### config.mk
export PLATFORM = ihp-sg13g2
export DESIGN_NAME = regfile_mp
export DESIGN_NICKNAME = d
export VERILOG_FILES = /design/src/rtl/regfile_pkg.sv /design/src/rtl/regfile_read_port.sv /design/src/rtl/regfile_mp.sv
export SDC_FILE = /design/constraint.sdc
export NUM_CORES = 2
export LEC_CHECK = 0
export ABC_CLOCK_PERIOD_IN_PS = 1800
export BUFFER_PORTS_ARGS = -buffer_cell sg13g2_buf_2
export CAP_MARGIN = 20
export CORE_MARGIN = 17
export CORE_UTILIZATION = 44
export DETAILED_ROUTE_END_ITERATION = 10
export SLEW_MARGIN = 20
export SYNTH_ARGS = -nofsm -noshare
export SYNTH_HDL_FRONTEND = slang
export SYNTH_SLANG_ARGS = --single-unit
### constraint.sdc
create_clock -name clk -period 1.8 [get_ports clk]
set_clock_uncertainty 0.05 [all_clocks]
set_input_delay 0.09 -clock clk [delete_from_list [all_inputs] [get_ports clk]]
set_output_delay 0.09 -clock clk [all_outputs]
set_load 0.01 [all_outputs]
### src/rtl/regfile_pkg.sv
// Shared register-file definitions: clear/run state encoding and
// default widths used by the decoder and hazard unit.
package regfile_pkg;

  typedef enum logic {
    ST_CLEAR = 1'b0,
    ST_RUN   = 1'b1
  } state_e;

  localparam int REG_DATA_W = 32;
  localparam int REG_ADDR_W = 5;

endpackage

### src/rtl/regfile_read_port.sv
// One asynchronous read port: zero register, write bypass
// (port 1 over port 0) and stored value, masked while clearing.
module regfile_read_port
  import regfile_pkg::*;
#(
  parameter int DATA_W   = REG_DATA_W,
  parameter int ADDR_W   = REG_ADDR_W,
  parameter int ZERO_REG = 1,
  parameter int BYPASS   = 1
) (
  input  logic              run,
  input  logic [ADDR_W-1:0] rd_addr,
  input  logic [DATA_W-1:0] rd_stored,
  input  logic              we0,
  input  logic [ADDR_W-1:0] wa0,
  input  logic [DATA_W-1:0] wd0,
  input  logic              we1,
  input  logic [ADDR_W-1:0] wa1,
  input  logic [DATA_W-1:0] wd1,
  output logic [DATA_W-1:0] rd_data
);

  logic is_zero;
  logic hit0;
  logic hit1;

  always_comb begin
    is_zero = (ZERO_REG != 0) && (rd_addr == '0);
    hit1    = (BYPASS != 0) && we1 && (wa1 == rd_addr);
    hit0    = (BYPASS != 0) && we0 && (wa0 == rd_addr);
    rd_data = '0;
    if (!run || is_zero) begin
      rd_data = '0;
    end else if (hit1) begin
      rd_data = wd1;
    end else if (hit0) begin
      rd_data = wd0;
    end else begin
      rd_data = rd_stored;
    end
  end

endmodule

### src/rtl/regfile_mp.sv
// Multi-port register file: NUM_RD async reads, two sync writes,
// and a one-entry-per-cycle clear sweep instead of a parallel reset.
module regfile_mp
  import regfile_pkg::*;
#(
  parameter int DATA_W   = REG_DATA_W,
  parameter int ADDR_W   = REG_ADDR_W,
  parameter int NUM_RD   = 2,
  parameter int ZERO_REG = 1,
  parameter int BYPASS   = 1
) (
  input  logic                     clk,
  input  logic                     rst,
  input  logic [NUM_RD*ADDR_W-1:0] r_address,
  output logic [NUM_RD*DATA_W-1:0] o_data,
  input  logic                     w_enable0,
  input  logic [ADDR_W-1:0]        w_address0,
  input  logic [DATA_W-1:0]        w_data0,
  input  logic                     w_enable1,
  input  logic [ADDR_W-1:0]        w_address1,
  input  logic [DATA_W-1:0]        w_data1,
  output logic                     o_ready
);

  localparam int DEPTH = 1 << ADDR_W;
  localparam logic [ADDR_W-1:0] IDX_ONE = 1;

  state_e            state_q;
  state_e            state_d;
  logic [ADDR_W-1:0] clr_idx_q;
  logic [ADDR_W-1:0] clr_idx_d;
  logic              clr_we;
  logic              run;
  logic              wr0;
  logic              wr1;
  logic [DATA_W-1:0] mem_q [DEPTH];

  assign run     = (state_q == ST_RUN);
  assign o_ready = run;

  always_comb begin
    state_d   = state_q;
    clr_idx_d = clr_idx_q;
    clr_we    = 1'b0;
    if (state_q == ST_CLEAR) begin
      clr_we    = 1'b1;
      clr_idx_d = clr_idx_q + IDX_ONE;
      if (clr_idx_q == '1) begin
        state_d = ST_RUN;
      end
    end
  end

  // Port 1 wins a same-address collision, so port 0 is suppressed.
  always_comb begin
    wr1 = run && w_enable1 &&
          !((ZERO_REG != 0) && (w_address1 == '0));
    wr0 = run && w_enable0 &&
          !((ZERO_REG != 0) && (w_address0 == '0)) &&
          !(wr1 && (w_address1 == w_address0));
  end

  always_ff @(posedge clk) begin
    if (rst) begin
      state_q   <= ST_CLEAR;
      clr_idx_q <= '0;
    end else begin
      state_q   <= state_d;
      clr_idx_q <= clr_idx_d;
    end
  end

  always_ff @(posedge clk) begin
    if (!rst) begin
      if (clr_we) begin
        mem_q[clr_idx_q] <= '0;
      end else begin
        if (wr0) mem_q[w_address0] <= w_data0;
        if (wr1) mem_q[w_address1] <= w_data1;
      end
    end
  end

  for (genvar k = 0; k < NUM_RD; k++) begin : g_rd
    logic [ADDR_W-1:0] addr;
    logic [DATA_W-1:0] stored;

    assign addr   = r_address[k*ADDR_W +: ADDR_W];
    assign stored = mem_q[addr];

    regfile_read_port #(
      .DATA_W   (DATA_W),
      .ADDR_W   (ADDR_W),
      .ZERO_REG (ZERO_REG),
      .BYPASS   (BYPASS)
    ) u_rd (
      .run       (run),
      .rd_addr   (addr),
      .rd_stored (stored),
      .we0       (w_enable0),
      .wa0       (w_address0),
      .wd0       (w_data0),
      .we1       (w_enable1),
      .wa1       (w_address1),
      .wd1       (w_data1),
      .rd_data   (o_data[k*DATA_W +: DATA_W])
    );
  end

endmodule

==> After elaboration in Yosys (flattened, before gate mapping) <==
Memory sizes are Yosys's and may differ from the RTL's.
Cells that the tools add are included.
{ "totals": {"elab_cells": 53, "mem_count": 1, "out_inout_bits": 65, "mem_bits_rw": 1024, "regBits": 6, "input_bits": 88} }
{ "classes": {"eq_ne": 6, "n_reduce_logical": 21, "n_mux": 22, "add_sub_neg": 1} }
{ "mem_list": {"columns": ["name", "depth", "width", "rd", "rd_ports_with_merged_regs", "write_ports", "line", "text"], "rows": [
  ["mem_q", 32, 32, 2, 0, 2, "regfile_mp.sv:36", "logic [DATA_W-1:0] mem_q [DEPTH];"]
]} }
{ "op_table": {"columns": ["op", "n"], "rows": [
  ["32-bit 2-to-1 mux", 7],
  ["32-bit OR reduction", 1],
  ["5-bit equality test", 5],
  ["5-bit logical NOT", 4],
  ["1-bit 2-to-1 mux", 14],
  ["1-bit logical AND", 10],
  ["5-bit by 1-bit adder with 5-bit output, second input constant", 1],
  ["5-bit equality test, second input constant", 1],
  ["5-bit 2-to-1 mux", 1],
  ["1-bit logical NOT", 4],
  ["1-bit logical OR", 2]
]} }

==> Depth between registers and ports, before layout <==
{ "depth": {"depth_word": 12, "mapped_depth": 13, "mapped_depth_nobuf": 6} }

==> Cells and area by module <==
Synthesis repeated with hierarchy kept, for this count alone.
{ "unflattened": {"cells_unflattened": 6587, "hier_area_um2": 123933.2} }
{ "modules_own_cells": {"columns": ["module", "cells_per_inst", "area_each_um2", "instances", "seq_area_each_um2"], "rows": [
  ["regfile_mp", 6165, 119374.2, 1, 50458.5],
  ["regfile_read_port", 211, 2279.5, 2, 0.0]
]} }

==> Worst setup path after synthesis <==
Ideal clock, no wire load.
{ "synth_path": {"path_type": "register to register", "startpoint": "register state_q (netlist: o_ready)", "endpoint": "memory mem_q[10][0] (netlist bit)", "path_slack_ps": 183, "period_less_slack_ps": 1617, "t_required_ps": 1628, "path_stages_with_launch": 13, "arrival_time_ps": 1445, "path_buffers": 6, "path_cell_list": "dfrbpq_1 -> buf_8 -> buf_16 -> nand2_1 -> a221oi_1 -> a221oi_1 -> buf_8 -> nor2b_2 -> buf_8 -> a221oi_1 -> buf_8 -> buf_16 -> mux2_1"} }
{ "synth_rtl": {"columns": ["element", "line", "text"], "rows": [
  ["start, declared", "regfile_mp.sv:28", "state_e state_q;"],
  ["start signal, assigned", "regfile_mp.sv:68", "state_q <= state_d;"],
  ["end, declared", "regfile_mp.sv:36", null]
]} }

==> Worst setup path in the final report <==
{ "layout_path": {"startpoint": "input port w_address1[4]", "endpoint": "output port o_data[41]"} }
{ "layout_between": {"elab_chain_len": 4} }
{ "layout_lines": {"columns": ["element", "line", "text"], "rows": [
  ["start, declared", "regfile_mp.sv:20", "input logic [ADDR_W-1:0] w_address1,"],
  ["5-bit equality test", "regfile_read_port.sv:29", "hit1 = (BYPASS != 0) && we1 && (wa1 == rd_addr);"],
  ["1-bit logical AND", "regfile_read_port.sv:29", null],
  ["32-bit 2-to-1 mux", "regfile_read_port.sv:34", "end else if (hit1) begin"],
  ["32-bit 2-to-1 mux", "regfile_read_port.sv:32", "if (!run || is_zero) begin"],
  ["end, declared", "regfile_mp.sv:15", "output logic [NUM_RD*DATA_W-1:0] o_data,"]
]} }
No other way between the ends.

==> flow_metrics.tcl <==
set metrics [dict create \
    synth.avg_cell_area_sq_um 19.9 \
    cp-endpoint "o_data[41]" \
    power.share.combinational_pct 6.9 \
    min-delay-path-class "input pin to flop" \
    min_period_over_period_pct 107 \
    io_buffer_count 152 \
    post_route_cells_drive_above_1_share_pct 19.2 \
    worst_setup_path_end_kind "primary output" \
    antenna_found_initial 4 \
    grt_first_pass_wirelength_um 537000 \
    wirelength_um 394000 \
    violations_in_the_final_reports "max-fanout violations, negative setup slack" \
    synth_seq_area_share_pct 38.1 \
    fp.dieW_um 582 \
    postSynthCellCount 6638 \
    worst_hold_slack_ns 0.148 \
    post_synth_instance_area_sq_um 132000 \
    synth_cell_types 37 \
    path_max_fanout 8 \
    largest_net_degree_at_the_start_of_global_routing 17 \
    num-nets-final 8972 \
    reg2reg_from "o_ready" \
    tapcell_count 0 \
    cap_violations 0 \
    clock-root-buffer "sg13g2_buf_16" \
    clk_pin_slew_ns 0.02 \
    timing.critical_path.slowest_stage_cell "sg13g2_and3_2" \
    design.core.area_sq_um 298000 \
    timing.setup.tns_ns -20.86 \
    crit_chain "buf_2 -> buf_8 -> buf_2 -> buf_1 -> xnor2_1 -> and3_2 -> buf_2 -> a21oi_1 -> and3_1 -> nor4_2 -> buf_2 -> buf_8" \
    tightestPinTransition_ns 0.442 \
    drc_violation_count_after_routing 0 \
    numPlacedInstances 8391 \
    setup.worst_path.start_class "input pin" \
    regToRegEndpoint "mem_q[9][8]" \
    grt_overflow_total 0 \
    dp.final_hpwl_um 308000 \
    finalCoreUtilization_pct 55.7 \
    fmaxAchievable_mhz 520 \
    cts_inserted_buffers 178 \
    drt_first_iter_violations 5244 \
    switching_share_pct 17.1 \
    critical_path_required_ns 1.66 \
    clk_latency_ns 0.43 \
    yosys_warnings 1 \
    htree_levels 5 \
    critical-path-top-cell-by-count "sg13g2_buf_2" \
    cpPeakStageDelay_ns 0.29 \
    start_util_pct 44.4 \
    slew_viol_final 0 \
    worstRegToRegCells 13 \
    hold_violations 0 \
    metal2_length_um 183000 \
    grt_setup_unrepaired "true" \
    die-area_sq_um 339000 \
    postSynth.topFlopCell "sg13g2_dfrbpq_1" \
    critical_path_depth 12 \
    area_growth_pct 25.6 \
    instances_no_fill 8885 \
    numClockSinks 1030 \
    timing.final.crit_period_ns 1.92 \
    pin_count 153 \
    internal_portion_of_total_power_uw 47500 \
    detailroute.wirelength.metal4_um 30800 \
    drt_first_pass_iters 5 \
    drt.antenna.violating_nets 0 \
    metal3WireLength_um 179000 \
    final_critical_path_setup_slack_ns -0.124 \
    via_count 61400 \
    relative_slew_slack_pct 82.4 \
    peakVddDrop_uv 18300 \
    power-per-cell-area_nw_per_um2 345 \
    wire_per_inst_um 44.4 \
    final_design_area_no_fill_sq_um 166000 \
    cp_data_arrival_time_ns 1.78 \
    die-height_um 582 \
    first_global_vias 57900 \
    pwr-share-seq_pct 54.3 \
    outcome "finished with violations" \
    placed_instance_area_sq_um 148000 \
    timing.reg2reg.setup_slack_ns -0.12 \
    cts_tree "done" \
    register_bit_count_reported_by_yosys 1030 \
    crit_path_start "w_address1[4]" \
    leakage_uw 9.75 \
    report.final.setup_viol 598 \
    grt_use_total_pct 14.4 \
    worst_path_dominant_cell_family "buffers and inverters" \
    gp_congestion 0.533 \
    clk_path_buf_depth 4 \
    pins_over_their_fanout_limit 1 \
    rows 144 \
    post_drt_via_cell_ratio 6.91 \
    power_share_of_the_clock_group_pct 38.9 \
    switchingPower_uw 9810 \
    setup.worst_path.class "input pin to primary output" \
    critPathBufInv 7 \
]
[cells in the final DEF, fill, tap and decap left out, types with 53 or more instances in the layout]
cell,instances
sg13g2_dfrbpq_1,910
sg13g2_buf_8,462
sg13g2_buf_2,413
sg13g2_tiehi,1030
sg13g2_mux4_1,404
sg13g2_a221oi_1,53
sg13g2_dfrbpq_2,120
sg13g2_nand3_1,66
sg13g2_dlygate4sd3_1,59
sg13g2_mux2_1,1514
sg13g2_a21oi_1,117
sg13g2_and2_1,76
sg13g2_buf_16,391
sg13g2_buf_4,155
sg13g2_a22oi_1,95
sg13g2_nand4_1,88
sg13g2_nand2_1,1008
sg13g2_buf_1,692
sg13g2_o21ai_1,883
[cells by family (layout without fill, tap and decap cells)]
family	after synthesis	in the layout	synth area share (%)
compound gates	1197	1197	8.56
xor+xnor	28	28	0.307
other cells	1	1031	0.00548
flops	1030	1030	38.1
simple gates	1482	1482	9.09
mux	1924	1924	32.5
buf+inv	976	2193	11.4
[area by class of cell]
class / instances / area, sq um
fillers: 15000 / 132000
tie cells: 1030 / 7480
inverters: 20 / 122
multi-input cells: 4631 / 67300
repair buffers: 1993 / 32500
clock inverters: 1 / 7.26
clock buffers: 179 / 8120
diodes: 1 / 5.44
flip-flops and latches: 1030 / 50700
[synth_stat cells, drive strengths merged, types with 11 or more instances]
cell | n | area [sq um]
a21oi | 163 | 1480
a221oi | 53 | 769
a22oi | 95 | 1030
and2 | 89 | 807
buf | 956 | 15000
dfrbpq | 1030 | 50500
inv | 20 | 109
mux2 | 1520 | 27600
mux4 | 404 | 15400
nand2 | 1053 | 7710
nand2b | 11 | 99.8
nand3 | 66 | 599
nand3b | 25 | 318
nand4 | 88 | 958
nor2 | 57 | 428
nor2b | 21 | 205
nor3 | 34 | 396
o21ai | 883 | 8010
xnor2 | 16 | 232
xor2 | 12 | 174
[power groups by stage]
stage | Clock, uW | Combinational [uW] | Sequential (uW)
CTS | 22100 | 3780 | 31100
finish | 22300 | 3940 | 31100
global placement | 0 | 3640 | 31400
floorplan | 0 | 2480 | 31300
detailed placement | 0 | 3660 | 31400
global route | 23000 | 4100 | 31100
[flip-flops by register name (all words and copies together), names as in the netlist]
register,cells
o_ready,1
mem_q,1024
clr_idx_q,5
[what timing repair did]
action                                  in CTS  in global routing
endpoints found under the hold margin      359                  2
resized for setup                          265                494
hold buffers                                57                  2
pin swaps                                   84                359
setup buffers                              114                172
endpoints found under the setup margin     436               1075
[worst register-to-register path, delay by kind of cell, from the launching register on]
| family | cells | stage delay (ns) |
|---|---|---|
| flip-flops | 1 | 0.19 |
| AO/OA/AOI/OAI | 3 | 0.40 |
| AND/OR/NAND/NOR | 2 | 0.19 |
| multiplexers | 1 | 0.17 |
| buffers and inverters | 7 | 0.79 |
[routing by layer]
layer,vias up,global-route usage (%),share of wire [%]
Metal1,28700,-,-
Metal2,29400,33.1,46
Metal3,3323,24.0,45
Metal4,98,1.08,7.8
Metal5,-,0.178,0.43
[metrics by stage]
step	worst slack, ns	power [uW]
3_5_place_dp	-0.396	35000
4_1_cts	-0.201	57000
3_3_place_gp	-0.360	35000
2_1_floorplan	0.183	33800
6_report	-0.124	57300
5_1_grt	-0.278	58200
[how the worst min path moves through the flow]
| stage | depth (start not counted) | endpoint | slack [ns] | startpoint |
|---|---|---|---|---|
| 3_3_place_gp | 1 | mem_q[0][12] | 0.22 | mem_q[0][12] |
| 3_5_place_dp | 1 | mem_q[0][27] | 0.23 | mem_q[0][27] |
| 5_1_grt | 5 | mem_q[12][4] | 0.01 | w_data1[4] |
| 6_report | 5 | mem_q[6][30] | 0.15 | w_data1[30] |
| 4_1_cts | 5 | mem_q[12][4] | 0.0004 | w_data1[4] |
| 2_1_floorplan | 1 | mem_q[0][11] | 0.21 | mem_q[0][11] |
(Power assumes the default switching activity.)
